$ cat src/rtl/jtag_rpc_mbox_reg.sv
`default_nettype none
// ============================================================================
// Module      : jtag_rpc_mbox_reg
// Description : Bidirectional JTAG RPC mailbox data register. Capture returns
//               status plus the head of a response FIFO, which is popped as it
//               is read. Update issues a request to the core over a
//               valid/ready handshake. A sticky error flag records dropped
//               requests. Everything runs on the TAP clock.
//               Optional macro JTAG_RPC_MBOX_PARITY_EN adds an even-parity
//               bit at the top of the scan word, generated on capture and
//               checked on update.
// Revision    : 1.0 - initial release
// ============================================================================
module jtag_rpc_mbox_reg #(
    parameter int              BITS        = 16,
    parameter int              DEPTH       = 4,
    parameter logic [BITS-1:0] RESET_VALUE = '0
) (
    input  logic            clk,
    input  logic            reset_n,
    input  logic            select,
    input  logic            capture_dr,
    input  logic            shift_dr,
    input  logic            update_dr,
    input  logic            tdi,
    output logic            tdo,
    output logic [BITS-1:0] req_data,
    output logic            req_valid,
    input  logic            req_ready,
    input  logic [BITS-1:0] rsp_data,
    input  logic            rsp_valid,
    output logic            rsp_ready,
    output logic            err
);

    localparam int c_PW = $clog2(DEPTH);
    localparam int c_CW = c_PW + 1;
`ifdef JTAG_RPC_MBOX_PARITY_EN
    localparam int c_W  = BITS + 4;
`else
    localparam int c_W  = BITS + 3;
`endif
    localparam logic [c_PW-1:0] c_PTR_ONE = c_PW'(1);
    localparam logic [c_CW-1:0] c_CNT_ONE = c_CW'(1);
    localparam logic [c_CW-1:0] c_DEPTH   = c_CW'(DEPTH);

    logic [c_W-1:0]  r_sr;
    logic [BITS-1:0] r_req_data;
    logic            r_req_valid;
    logic            r_err;
    logic [BITS-1:0] r_mem [DEPTH];
    logic [c_PW-1:0] r_wr_ptr;
    logic [c_PW-1:0] r_rd_ptr;
    logic [c_CW-1:0] r_count;

    logic            w_cap;
    logic            w_shift;
    logic            w_upd;
    logic            w_empty;
    logic            w_full;
    logic            w_push;
    logic            w_pop;
    logic [BITS-1:0] w_cap_head;
    logic [c_W-1:0]  w_cap_word;
    logic [BITS-1:0] w_payload;
    logic            w_par_ok;
    logic            w_go;
    logic            w_clr;
    logic            w_accept;
    logic            w_drop;

    // TAP events, capture beats shift beats update
    assign w_cap   = select & capture_dr;
    assign w_shift = select & shift_dr & ~capture_dr;
    assign w_upd   = select & update_dr & ~capture_dr & ~shift_dr;

    assign w_empty   = (r_count == '0);
    assign w_full    = (r_count == c_DEPTH);
    assign rsp_ready = ~w_full;
    assign w_push    = rsp_valid & ~w_full;
    // Capture reads the pre-push state, so a push into an empty FIFO in the
    // same cycle is not popped and stays for the next capture.
    assign w_pop     = w_cap & ~w_empty;

    assign w_cap_head = w_empty ? '0 : r_mem[r_rd_ptr];

`ifdef JTAG_RPC_MBOX_PARITY_EN
    assign w_cap_word = {^w_cap_head, w_cap_head, r_err, ~w_empty, r_req_valid};
    assign w_par_ok   = ~(^r_sr[c_W-1:3]);
`else
    assign w_cap_word = {w_cap_head, r_err, ~w_empty, r_req_valid};
    assign w_par_ok   = 1'b1;
`endif

    assign w_payload = r_sr[BITS+2:3];
    assign w_go      = w_upd & r_sr[0];
    assign w_clr     = w_upd & r_sr[1];
    // A new request may land in the same cycle the old one retires
    assign w_accept  = w_go & w_par_ok & (~r_req_valid | req_ready);
    assign w_drop    = w_go & ~w_accept;

    assign tdo       = r_sr[0];
    assign req_data  = r_req_data;
    assign req_valid = r_req_valid;
    assign err       = r_err;

    // Scan shift register: capture status/response, shift LSB first
    always_ff @(posedge clk or negedge reset_n) begin
        if (!reset_n) begin
            r_sr <= '0;
        end else if (w_cap) begin
            r_sr <= w_cap_word;
        end else if (w_shift) begin
            r_sr <= {tdi, r_sr[c_W-1:1]};
        end
    end

    // Request register: load on accepted update, retire on handshake
    always_ff @(posedge clk or negedge reset_n) begin
        if (!reset_n) begin
            r_req_data  <= RESET_VALUE;
            r_req_valid <= 1'b0;
        end else if (w_accept) begin
            r_req_data  <= w_payload;
            r_req_valid <= 1'b1;
        end else if (r_req_valid && req_ready) begin
            r_req_valid <= 1'b0;
        end
    end

    // Sticky error: a drop in the same update as a clear keeps it set
    always_ff @(posedge clk or negedge reset_n) begin
        if (!reset_n) begin
            r_err <= 1'b0;
        end else if (w_drop) begin
            r_err <= 1'b1;
        end else if (w_clr) begin
            r_err <= 1'b0;
        end
    end

    // Response FIFO pointers and occupancy
    always_ff @(posedge clk or negedge reset_n) begin
        if (!reset_n) begin
            r_wr_ptr <= '0;
            r_rd_ptr <= '0;
            r_count  <= '0;
        end else begin
            if (w_push) begin
                r_wr_ptr <= r_wr_ptr + c_PTR_ONE;
            end
            if (w_pop) begin
                r_rd_ptr <= r_rd_ptr + c_PTR_ONE;
            end
            case ({w_push, w_pop})
                2'b10:   r_count <= r_count + c_CNT_ONE;
                2'b01:   r_count <= r_count - c_CNT_ONE;
                default: r_count <= r_count;
            endcase
        end
    end

    // Response FIFO storage; contents are only visible while non-empty
    always_ff @(posedge clk) begin
        if (w_push) begin
            r_mem[r_wr_ptr] <= rsp_data;
        end
    end

endmodule
`default_nettype wire
$ cat config.mk
export PLATFORM = asap7
export DESIGN_NAME = jtag_rpc_mbox_reg
export DESIGN_NICKNAME = d
export VERILOG_FILES = /design/src/rtl/jtag_rpc_mbox_reg.sv
export SDC_FILE = /design/constraint.sdc
export NUM_CORES = 1
export LEC_CHECK = 0
export BUFFER_PORTS_ARGS = -buffer_cell BUFx2_ASAP7_75t_R
export CELL_PAD_IN_SITES_DETAIL_PLACEMENT = 0
export CELL_PAD_IN_SITES_GLOBAL_PLACEMENT = 1
export CORE_UTILIZATION = 30
export CORNER = TC
export DETAILED_ROUTE_END_ITERATION = 7
export PLACE_DENSITY = 0.62
export RECOVER_POWER = 100
export SLEW_MARGIN = 20
export SYNTH_ARGS = -nofsm -noshare
export SYNTH_HDL_FRONTEND = slang
export SYNTH_SLANG_ARGS = --single-unit
$ cat constraint.sdc
# times in ps, capacitances in fF
create_clock -name clk -period 227 [get_ports clk]
set_clock_uncertainty 10 [all_clocks]
set_input_delay 45.4 -clock clk [delete_from_list [all_inputs] [get_ports clk]]
set_output_delay 45.4 -clock clk [all_outputs]
set_load 1 [all_outputs]
# Word-level counts from Yosys, hierarchy flattened
# Memory sizes are Yosys's and may differ from the RTL's.
# Cells that the tools add are included.
totals:
  ff_bits: 44
  ramBits: 64
  inputBits: 25
  out_inout_bits: 20
  mem_count: 1
classes:
  add_sub_neg: 4
  n_eq_ne: 3
  mux: 10
  bitwise: 19
  n_reduce_logical: 6
memory_table:
  columns: ["name", "depth", "width", "rd", "rd_ports_with_merged_regs", "wr", "line", "source"]
  rows:
  - ["r_mem", 4, 16, 1, 0, 1, "51", "logic [BITS-1:0] r_mem [DEPTH];"]
ops:
  columns: ["op", "count"]
  rows:
  - ["19-bit two-way mux", 2]
  - ["16-bit two-way mux", 1]
  - ["1-bit AND", 12]
  - ["2-bit nonzero test", 4]
  - ["1-bit two-way mux", 6]
  - ["1-bit inverter", 6]
  - ["3-bit one-hot mux with 2 select lines", 1]
  - ["2-bit by 1-bit adder with 2-bit output (second input constant)", 2]
  - ["3-bit by 1-bit adder with 3-bit output (second input constant)", 1]
  - ["3-bit == test (second input constant)", 1]
  - ["3-bit logical NOT", 1]
  - ["3-bit by 1-bit subtractor with 3-bit output (second input constant)", 1]
  - ["2-bit by 1-bit == test with 1-bit output (second input constant)", 1]
  - ["2-bit == test (second input constant)", 1]
  - ["1-bit logical AND", 1]
  - ["1-bit OR", 1]

# Longest topological paths before layout
# Gate-level depths: netlist (run 1).
depth:
  word_depth: 8
  ltp_mapped: 7
  mapped_depth_nobuf: 4

# Worst setup path after synthesis (run 1)
# No wires, ideal clock.
synth_path:
  path_kind: "register -> register"
  startpoint: "reg r_req_valid (netlist: req_valid)"
  endpoint: "reg r_req_data[10] (netlist: req_data[10])"
  t_arrival_ps: 224.6
  required_time_ps: 192.2
  slack_ps: -32.4
  path_stages_with_launch: 6
  n_path_buf: 1
  period_less_slack_ps: 259.4
  path_cell_list: "DFFASRHQNx1 NOR2x1 OR5x2 BUFx6f AND2x2 AOI21x1"
synth_between:
  elab_chain_len: 3
synth_lines:
  columns: ["element", "line", "source"]
  rows:
  - ["start, declared", "49", "logic r_req_valid;"]
  - ["start signal, assigned", "122", "r_req_valid <= 1'b0;"]
  - ["start signal, assigned", "125", "r_req_valid <= 1'b1;"]
  - ["start signal, assigned", "127", "r_req_valid <= 1'b0;"]
  - ["1-bit inverter", "99", "assign w_accept = w_go & w_par_ok & (~r_req_valid | req_ready);"]
  - ["1-bit OR", "99", null]
  - ["1-bit AND", "99", null]
  - ["end signal, assigned", "124", "r_req_data <= w_payload;"]
  - ["end, declared", "48", "logic [BITS-1:0] r_req_data;"]
# No other way between the ends.
# A chain may end at the register's enable or synchronous reset.

# Worst setup path after layout (run 1)
layout_path:
  startpoint: "reg r_count[0]"
  endpoint: "out rsp_ready"
layout_between:
  elab_chain_len: 2
layout_lines:
  columns: ["element", "line", "source"]
  rows:
  - ["start, declared", "54", "logic [c_CW-1:0] r_count;"]
  - ["start signal, assigned", "156", "2'b10: r_count <= r_count + c_CNT_ONE;"]
  - ["start signal, assigned", "157", "2'b01: r_count <= r_count - c_CNT_ONE;"]
  - ["start signal, assigned", "158", "default: r_count <= r_count;"]
  - ["3-bit == test", "78", "assign w_full = (r_count == c_DEPTH);"]
  - ["1-bit inverter", "79", "assign rsp_ready = ~w_full;"]
  - ["end, declared", "32", "output logic rsp_ready,"]
# No other way between the ends.

==> out/summary.txt, run 1 <==
ys flop type - DFFHQNx1
Die ar. - 319 sq um
failing checks - negative setup slack
final setup TNS - -1386 ps
Max Slew Vio Count - 0
Clock Path Buffers - 2
FILL cells - 1213
Hold Fails Final Rpt - 0
# IOs - 45
detailed-router iteration count before antenna repair - 3
M3 WL - 749 microns
dpl ws - -13.9 ps
CTS Sinks - 108
# DRC - 0
HPWL after DPL - 1.07 mm
Die Y-Extent - 17.9 microns
Worst-path clk slew - 31 ps
critical path launch point type - register
dpl cells - 754
status - complete, but fails checks
Post-DRT Antenna Nets - 0
largest net degree at the start of global routing - 37
leakage power - 73.9 nW
Clock Tree Root - BUFx4
max-cap viol count - 0
cell taking the most area after synthesis - DFFHQNx1
Initial Util - 0.305
Die W - 17.9 microns
power density over the cells - 30100 nW/um^2
core area - 248 sq um
vias in the first global route - 4889
Hold Crit Class - input port to register
M4 Wirelength - 79 microns
final worst path period need - 256 ps
Final Cycle Share - 1.13
critical path class - register to primary output
Initial DRC Count - 112
register area share after synthesis - 0.468
area grow syn2layout - 23.7%
count of final setup violators - 102
Least-Margin Pin Slew - 161 ps
CP Capture Type - primary output
Worst Path Max Fanout - 2
share of cells above drive strength 1 - 0.371
RSZ-0062 raised after global routing - yes
ys async rst share - 0.407
Commonest cells post-synth - 75 x INVx1, 64 x AO21x1, 64 x DFFHQNx1, 44 x DFFASRHQNx1, 38 x AND3x1
Placer Congestion - 0.542
Worst EP required - 172 ps
H-tree Lvls - 3
number of buffers created by CTS - 9
synth top area cells - DFFHQNx1 25%, DFFASRHQNx1 22%, AO21x1 7.4%, OA211x2 5.7%, AND3x1 4.4%
Synth warnings - 1
first-pass GRT wire length - 2.42 mm
TritonCTS clock tree - built
Gate Count Post-Synth - 550
Seq cells post-synth - 108
Final nets - 726
wl on M2 - 645 microns
non-filler instance count after layout - 822
Slew HR - 0.496
Distinct cells, synth - 30
GRT Overall Usage - 0.0589
Worst EP arrival - 201 ps
most common cell in the netlist - INVx1
Yosys top cell area share - 0.247
detailed-route wire length per cell - 1.85 microns
drt total wl - 1.52 mm
I/O Buffers - 44
final setup margin - -29.2 ps
Max Clock Freq - 3900 MHz
Fin Hold WS - 5.51 ps
DR vias - 5139
Cell Chain, Critical Path - NAND2x2 -> OR2x2 -> BUFx3
average size of a mapped cell - 0.137 sq um
VDD IR-drop max - 6.48 mV
Ant. Diodes - 0
total grt overflow - 0
Clk Latency, worst-skew pair - 68 ps
Final Util - 0.377
slowest CP cell - DFFASRHQNx1
# rows - 58
post-synthesis cell area - 75.5 sq um
worst stage delay on the critical path - 73 ps
vias per cell - 6.25
-- final timing paths --
check                                  startpoint                  endpoint  slack [ps]  cells after the start
max                        r_count[0]$_DFFE_PN0P_                 rsp_ready         -29                      3
max reg2reg                r_count[0]$_DFFE_PN0P_     r_mem[2][8]$_DFFE_PP_         -22                      6
max in group asynchronous                 reset_n  req_data[13]$_DFFE_PN0P_         125                      4
min                                     req_ready     req_valid$_DFFE_PN0P_           6                      4
min in group asynchronous                 reset_n    r_count[2]$_DFFE_PN0P_          10                      4
min reg2reg                   r_sr[2]$_DFFE_PN0P_       r_sr[2]$_DFFE_PN0P_          49                      1
-- sequential cells by signal, summed over array words and instances (netlist names) --
| register | flops |
|---|---|
| r_count | 3 |
| r_wr_ptr | 2 |
| req_valid | 1 |
| r_sr | 19 |
| err | 1 |
| r_rd_ptr | 2 |
| r_mem | 64 |
| req_data | 16 |
-- cell type report --
cell class / instances / area (sq um) / share of cell area
inverter: 75 / 3.34 / 0.0357
tie: 44 / 1.92 / 0.0206
timing repair buffer: 136 / 12.6 / 0.135
multi-input combinational: 327 / 34.9 / 0.373
sequential: 108 / 35.3 / 0.378
tap: 116 / 3.38 / 0.0362
clock inverter: 2 / 0.146 / 0.00156
clock buffer: 14 / 1.82 / 0.0195
-- cell families after synthesis --
family | count (synthesis) | synth area share
xor gates and xnor gates | 5 | 0.0106
AOI/OAI and AO/OA | 175 | 0.249
DFF | 108 | 0.468
and+or+nand+nor | 145 | 0.176
buffers and inverters | 116 | 0.0958
other | 1 | 0.000579
-- repair_timing --
action	4_1_cts	5_1_grt
cloned	7	1
pin swaps	30	11
setup buffers	8	16
hold endpoints to repair	42	0
hold buffers	20	0
setup endpoints to repair	92	120
resized for setup	27	27
-- metal layers --
metal / GRT usage / vias up / share of wire
M7: 0 / - / 0
M5: 0.0205 / 0 / 0.031
M3: 0.120 / 201 / 0.49
M1: - / 2083 / -
M4: 0.0106 / 38 / 0.052
M2: 0.137 / 2817 / 0.42
M6: 0 / 0 / 0
-- through the flow --
stage          total power, W  instance area (sq um)
5_1_grt               0.00292                   93.4
4_1_cts               0.00274                   91.1
3_5_place_dp          0.00235                   85.4
3_3_place_gp          0.00234                   85.4
2_1_floorplan         0.00217                   79.0
6_report              0.00281                   93.4
-- critical path: cells and delay by family, from the launching register on --
kind | cells | cell delay, ps
AND/OR/NAND/NOR | 2 | 42
buffers and inverters | 1 | 17
flip-flops | 1 | 73
-- layout by cell type (no fill, tap or decap), drive strengths merged --
cell / instances
NOR3: 1
OAI21: 19
AND3: 38
BUF: 150
AOI22: 17
AOI21: 16
NAND2: 40
AO22: 2
AO21: 64
OA21: 19
OR4: 1
DFFHQN: 64
NOR2: 37
OR5: 3
OR2: 1
OAI22: 1
XNOR2: 4
DFFASRHQN: 44
INV: 77
OR3: 6
OA211: 37
AND2: 20
TIEHI: 44
XOR2: 1
-- report_power, final --
part / switching, W / internal (W) / total [W]
combinational: 0.000607 / 0.000723 / 0.00133
sequential: 0.000182 / 0.000963 / 0.00114
clock: 0.000184 / 0.000151 / 0.000336
total: 0.000973 / 0.00184 / 0.00281
Power figures use the tool's default switching activity.
==> run 2: changes to the inputs <==
--- a/config.mk
+++ b/config.mk
@@ -5,13 +5,14 @@
 export SDC_FILE = /design/constraint.sdc
 export NUM_CORES = 1
 export LEC_CHECK = 0
+export ABC_AREA = 1
 export BUFFER_PORTS_ARGS = -buffer_cell BUFx2_ASAP7_75t_R
 export CELL_PAD_IN_SITES_DETAIL_PLACEMENT = 0
 export CELL_PAD_IN_SITES_GLOBAL_PLACEMENT = 1
 export CORE_UTILIZATION = 30
 export CORNER = TC
 export DETAILED_ROUTE_END_ITERATION = 7
-export PLACE_DENSITY = 0.62
+export PLACE_DENSITY = 0.61
 export RECOVER_POWER = 100
 export SLEW_MARGIN = 20
 export SYNTH_ARGS = -nofsm -noshare
==> out/summary.txt, run 2 <==
Max Clock Freq - 3760 MHz
max reg flops - 64
largest net degree at the start of global routing - 28
CP delay by family, top - buffers and inverters
Hold Crit Class - input port to register
Die Y-Extent - 18.9 microns
R2R Setup Slk - -28 ps
Synth warnings - 1
number of buffers created by CTS - 9
VDD IR-drop max - 7.95 mV
post-synthesis cell area - 85.7 sq um
TritonCTS clock tree - built
most common cell after layout, fill and taps aside - OAI21x1
Crit path buffers/inverters - 4
Commonest cells post-synth - 149 x OAI21x1, 110 x INVx1, 64 x DFFHQNx1, 44 x DFFASRHQNx1, 38 x AOI21x1
detailed-router iteration count before antenna repair - 2
share of cells above drive strength 1 - 0.333
hold_sp - rsp_data[3]
non-filler instance count after layout - 911
H-tree Lvls - 3
# IOs - 45
detailed-route wire length per cell - 1.98 microns
most frequent cells in the layout - 149 x OAI21x1, 105 x INVx1, 64 x DFFHQNx1, 54 x BUFx3, 51 x BUFx2
average size of a mapped cell - 0.137 sq um
worst stage delay on the critical path - 66 ps
ys flop type - DFFHQNx1
R2R depth - 6
crit-path most repeated cell - BUFx3
r2r startpoint - r_count[0]$_DFFE_PN0P_
worst hold endpoint - r_mem[3][3]$_DFFE_PP_
Ant. Diodes - 0
register area share after synthesis - 0.412
slowest CP cell - DFFASRHQNx1
Clk Latency, worst-skew pair - 70 ps
vias in the first global route - 5509
total grt overflow - 0
Initial Util - 0.304
area grow syn2layout - 21.2%
power density over the cells - 29300 nW/um^2
most common cell in the netlist - OAI21x1
failing checks - negative setup slack
RSZ-0062 raised after global routing - yes
Worst-path clk slew - 33 ps
Initial DRC Count - 80
HPWL after DPL - 1.26 mm
Cell Chain, Critical Path - BUFx3 -> INVx2 -> BUFx6f -> NAND2x2 -> BUFx3
Post-DRT Antenna Nets - 0
count of final setup violators - 85
max-cap viol count - 0
GRT Overall Usage - 0.0622
critical path class - register to primary output
reg-to-reg endpoint - r_count[0]$_DFFE_PN0P_
core area - 282 sq um
Hold Fails Final Rpt - 0
synth top area cells - DFFHQNx1 22%, OAI21x1 20%, DFFASRHQNx1 19%, INVx1 5.6%, AOI21x1 5.2%
Slew HR - 0.625
Clock Path Buffers - 2
status - complete, but fails checks
I/O Buffers - 44
# DRC - 0
Seq cells post-synth - 108
Gate Count Post-Synth - 627
critical path launch point type - register
final worst path period need - 266 ps
Largest Register - r_mem
# rows - 62
Worst EP arrival - 210 ps
Distinct cells, synth - 26
cell taking the most area after synthesis - DFFHQNx1
Least-Margin Pin Slew - 120 ps
Yosys top cell area share - 0.218
Placer Congestion - 0.526
Worst Path Max Fanout - 2
hold depth - 4
vias per cell - 6.29
Die ar. - 357 sq um
dpl ws - -17.1 ps
Final Cycle Share - 1.17
drt total wl - 1.81 mm
dpl cells - 845
final setup margin - -38.6 ps
Final Util - 0.368
Die W - 18.9 microns
ys async rst share - 0.407
leakage power - 80.3 nW
first-pass GRT wire length - 2.84 mm
Clock Tree Root - BUFx4
Max Slew Vio Count - 0
DR vias - 5726
Final nets - 807
CP Capture Type - primary output
Worst EP required - 172 ps
CTS Sinks - 108
run 2: changes by cell type in the layout (fill, tap and decap cells not counted), moves of 16 or more:
| cell | previous run | this run |
|---|---|---|
| OAI21x1 | 19 | 149 |
| OA211x2 | 37 | 0 |
| AOI21x1 | 16 | 38 |
| AND2x2 | 6 | 35 |
| AOI22x1 | 17 | 1 |
| AOI211x1 | 0 | 16 |
| NAND2x1 | 35 | 10 |
| INVx1 | 71 | 105 |
| AO21x1 | 64 | 20 |
| AND4x1 | 0 | 16 |
| AND3x1 | 37 | 0 |
run 2: where the power goes:
group          internal (W)  leakage, nW  switching [W]  total (W)
registers          0.000952         22.8       0.000143    0.00110
clock network      0.000131         2.34       0.000194   0.000324
logic              0.000720         55.2       0.000900    0.00162
run 2: worst reg2reg max path: cells and delay by family (launching register included):
kind	cells	stage delay, ps
xor+xnor	2	72
flops	1	64
buf+inv	2	55
compound gates	1	32
simple gates	1	10
run 2: cell families after synthesis:
group / count (synthesis) / share of synthesized area
flops: 108 / 0.412
compound gates: 258 / 0.351
simple gates: 99 / 0.114
buf+inv: 155 / 0.111
xor+xnor: 6 / 0.0112
other cells: 1 / 0.000510
run 2: timing repair:
action / CTS / global route
cloned: 1 / 6
pin swaps: 24 / 23
setup buffers: 16 / 9
hold buffers: 21 / 1
gates resized for setup: 25 / 52
endpoints found under the hold margin: 79 / 1
endpoints found under the setup margin: 89 / 108
run 2: worst max path at each step:
stage / startpoint / endpoint / slack [ps] / cells after the start
2_1_floorplan: r_count[1]$_DFFE_PN0P_ / r_mem[0][0]$_DFFE_PP_ / -30 / 7
4_1_cts: r_count[2]$_DFFE_PN0P_ / rsp_ready / -41 / 5
3_5_place_dp: r_count[0]$_DFFE_PN0P_ / r_count[1]$_DFFE_PN0P_ / -17 / 7
5_1_grt: r_count[2]$_DFFE_PN0P_ / rsp_ready / -51 / 5
6_report: r_count[2]$_DFFE_PN0P_ / rsp_ready / -39 / 5
3_3_place_gp: r_count[0]$_DFFE_PN0P_ / r_count[1]$_DFFE_PN0P_ / -14 / 7
run 2: area by class of cell:
class                   count  area (sq um)
clock buffers              11          1.43
clock inverters             5         0.423
fillers                  1385           178
inverters                 111          4.99
multi-input cells         363          41.2
flip-flops and latches    108          35.3
well taps                 124          3.62
tie cells                  44          1.92
repair buffers            145          15.0
run 2: through the flow:
stage	setup TNS, ps	hold slack (ps)	power [W]	instance area, sq um
4_1_cts	-1176	0.517	0.00298	101
5_1_grt	-2313	6.65	0.00317	104
3_3_place_gp	-386	48.6	0.00257	95.6
2_1_floorplan	-1539	14.2	0.00233	88.0
3_5_place_dp	-607	48.7	0.00259	95.6
6_report	-1361	9.94	0.00304	104
run 2: routing by layer:
metal / routed length (microns) / share of wire / track usage / up-vias
M1: - / - / - / 2307
M4: 87 / 0.048 / 0.0156 / 22
M3: 909 / 0.50 / 0.128 / 145
M2: 783 / 0.43 / 0.146 / 3252
M7: 0 / 0 / 0 / -
M6: 0 / 0 / 0 / 0
M5: 26 / 0.014 / 0.0117 / 0
==> run 3: changes to the inputs <==
--- a/config.mk
+++ b/config.mk
@@ -11,8 +11,10 @@
 export CELL_PAD_IN_SITES_GLOBAL_PLACEMENT = 1
 export CORE_UTILIZATION = 30
 export CORNER = TC
+export CTS_CLUSTER_SIZE = 40
 export DETAILED_ROUTE_END_ITERATION = 7
-export PLACE_DENSITY = 0.61
+export GPL_TIMING_DRIVEN = 0
+export PLACE_DENSITY = 0.59
 export RECOVER_POWER = 100
 export SLEW_MARGIN = 20
 export SYNTH_ARGS = -nofsm -noshare
==> constraint.sdc (replaced) <==
# times in ps, capacitances in fF
create_clock -name clk -period 320 [get_ports clk]
set_clock_uncertainty 10 [all_clocks]
set_input_delay 64 -clock clk [delete_from_list [all_inputs] [get_ports clk]]
set_output_delay 64 -clock clk [all_outputs]
set_load 1 [all_outputs]
==> out/summary.txt, run 3 (synthesis gave the netlist of run 2 again) <==
number of buffers created by CTS - 9
Die ar. - 357 sq um
switching share of power - 0.424
Largest Register - r_mem
Hold Fails Final Rpt - 0
Die Y-Extent - 18.9 microns
GRT Overall Usage - 0.0613
area grow syn2layout - 11.4%
Initial DRC Count - 84
DR vias - 5415
vias in the first global route - 5203
final worst path period need - 308 ps
detailed-router iteration count before antenna repair - 2
Worst Path Max Fanout - 5
VDD IR-drop max - 4.54 mV
drt total wl - 1.74 mm
I/O Buffers - 43
max reg flops - 64
Final Cycle Share - 0.962
core area - 282 sq um
Die W - 18.9 microns
Least-Margin Pin Slew - 203 ps
power density over the cells - 20800 nW/um^2
Initial Util - 0.304
Worst EP arrival - 234 ps
worst hold endpoint - r_sr[18]$_DFFE_PN0P_
hold_sp - tdi
HPWL after DPL - 1.32 mm
Switch Pwr - 0.000841 W
# DRC - 0
status - completed
dpl cells - 837
Placer Congestion - 0.543
Reg power frac - 0.394
detailed-route wire length per cell - 2.04 microns
R2R Setup Slk - 13 ps
hold depth - 3
max-cap viol count - 0
Slew HR - 0.366
clock share of power - 0.114
reg-to-reg endpoint - r_mem[2][9]$_DFFE_PP_
most common cell after layout, fill and taps aside - OAI21x1
count of final setup violators - 0
# IOs - 45
Post-DRT Antenna Nets - 0
critical path class - register to primary output
Max Clock Freq - 3250 MHz
final setup TNS - 0 ps
RSZ-0062 raised after global routing - no
R2R depth - 7
critical path launch point type - register
H-tree Lvls - 3
share of cells above drive strength 1 - 0.262
first-pass GRT wire length - 2.74 mm
Fin Hold WS - 6.79 ps
CTS Sinks - 108
r2r startpoint - r_count[1]$_DFFE_PN0P_
# rows - 62
most frequent cells in the layout - 149 x OAI21x1, 110 x INVx1, 68 x BUFx2, 64 x DFFHQNx1
TritonCTS clock tree - built
largest net degree at the start of global routing - 45
Clk Latency, worst-skew pair - 70 ps
Pint - 0.00114 W
Logic pwr share - 0.492
Clock Path Buffers - 2
Worst-path clk slew - 32 ps
non-filler instance count after layout - 854
Worst EP required - 246 ps
total power - 0.00198 W
Final nets - 750
Hold Crit Class - input port to register
Clock Tree Root - BUFx4
total grt overflow - 0
vias per cell - 6.34
CP Capture Type - primary output
Ant. Diodes - 0
Max Slew Vio Count - 0
leakage power - 66.8 nW
run 3: cell types whose count changed in the layout (fill, tap and decap cells not counted), moves of 4 or more:
cell     delta
NAND2x2     -4
BUFx3      -42
BUFx6f     -27
BUFx2      +17
BUFx12f     -5
INVx1       +5
NAND2x1     +4
run 3: area by class of cell:
class                           count  area [sq um]
Tap cell                          124          3.62
Clock buffer                       12          1.40
Inverter                          111          4.87
Timing Repair Buffer               44          3.22
Tie cell                           44          1.92
Fill cell                        1361           187
Multi-Input combinational cell    363          40.8
Sequential cell                   108          35.3
Clock inverter                      4         0.379
Buffer                             44          3.99
run 3: power by group through the flow:
stage | logic [W] | clock network, W | registers [W]
detailed placement | 0.000999 | 0 | 0.000802
finish | 0.000976 | 0.000226 | 0.000782
CTS | 0.00100 | 0.000230 | 0.000785
global placement | 0.000984 | 0 | 0.000800
floorplan | 0.000860 | 0 | 0.000787
global route | 0.00103 | 0.000242 | 0.000794
run 3: how the worst max path moves through the flow:
stage,from,slack (ps),endpoint
2_1_floorplan,r_count[1]$_DFFE_PN0P_,63,r_mem[0][0]$_DFFE_PP_
3_3_place_gp,r_count[0]$_DFFE_PN0P_,39,r_sr[15]$_DFFE_PN0P_
3_5_place_dp,r_count[0]$_DFFE_PN0P_,38,r_sr[15]$_DFFE_PN0P_
4_1_cts,r_count[0]$_DFFE_PN0P_,9,rsp_ready
5_1_grt,r_count[1]$_DFFE_PN0P_,1,r_mem[2][7]$_DFFE_PP_
6_report,r_count[0]$_DFFE_PN0P_,12,rsp_ready
run 3: per-layer routing:
layer  part of all wire  wire length, microns  global-route usage
M7                    0                     0                   0
M6                    0                     0                   0
M5                0.013                    23             0.00965
M4                0.051                    88              0.0173
M3                 0.49                   859               0.124
M2                 0.44                   770               0.146
run 3: critical path, stage by stage (launching register included):
cell         delay (ps)
DFFASRHQNx1          89
AND2x2               41
NAND2x1              14
BUFx2                22
run 3: through the flow:
step           area (sq um)  setup slack, ps   util
3_5_place_dp           94.3             38.1  0.335
4_1_cts                96.1             9.32  0.341
6_report               95.5             12.0  0.339
5_1_grt                95.5             1.11  0.339
3_3_place_gp           94.3             39.2  0.335
2_1_floorplan          87.6             62.9      -
run 3: repair_timing:
item                                    4_1_cts  5_1_grt
gates cloned                                  0        0
setup buffers                                 0        1
hold buffers                                  0        0
endpoints found under the setup margin        1        1
resized for setup                             1        0
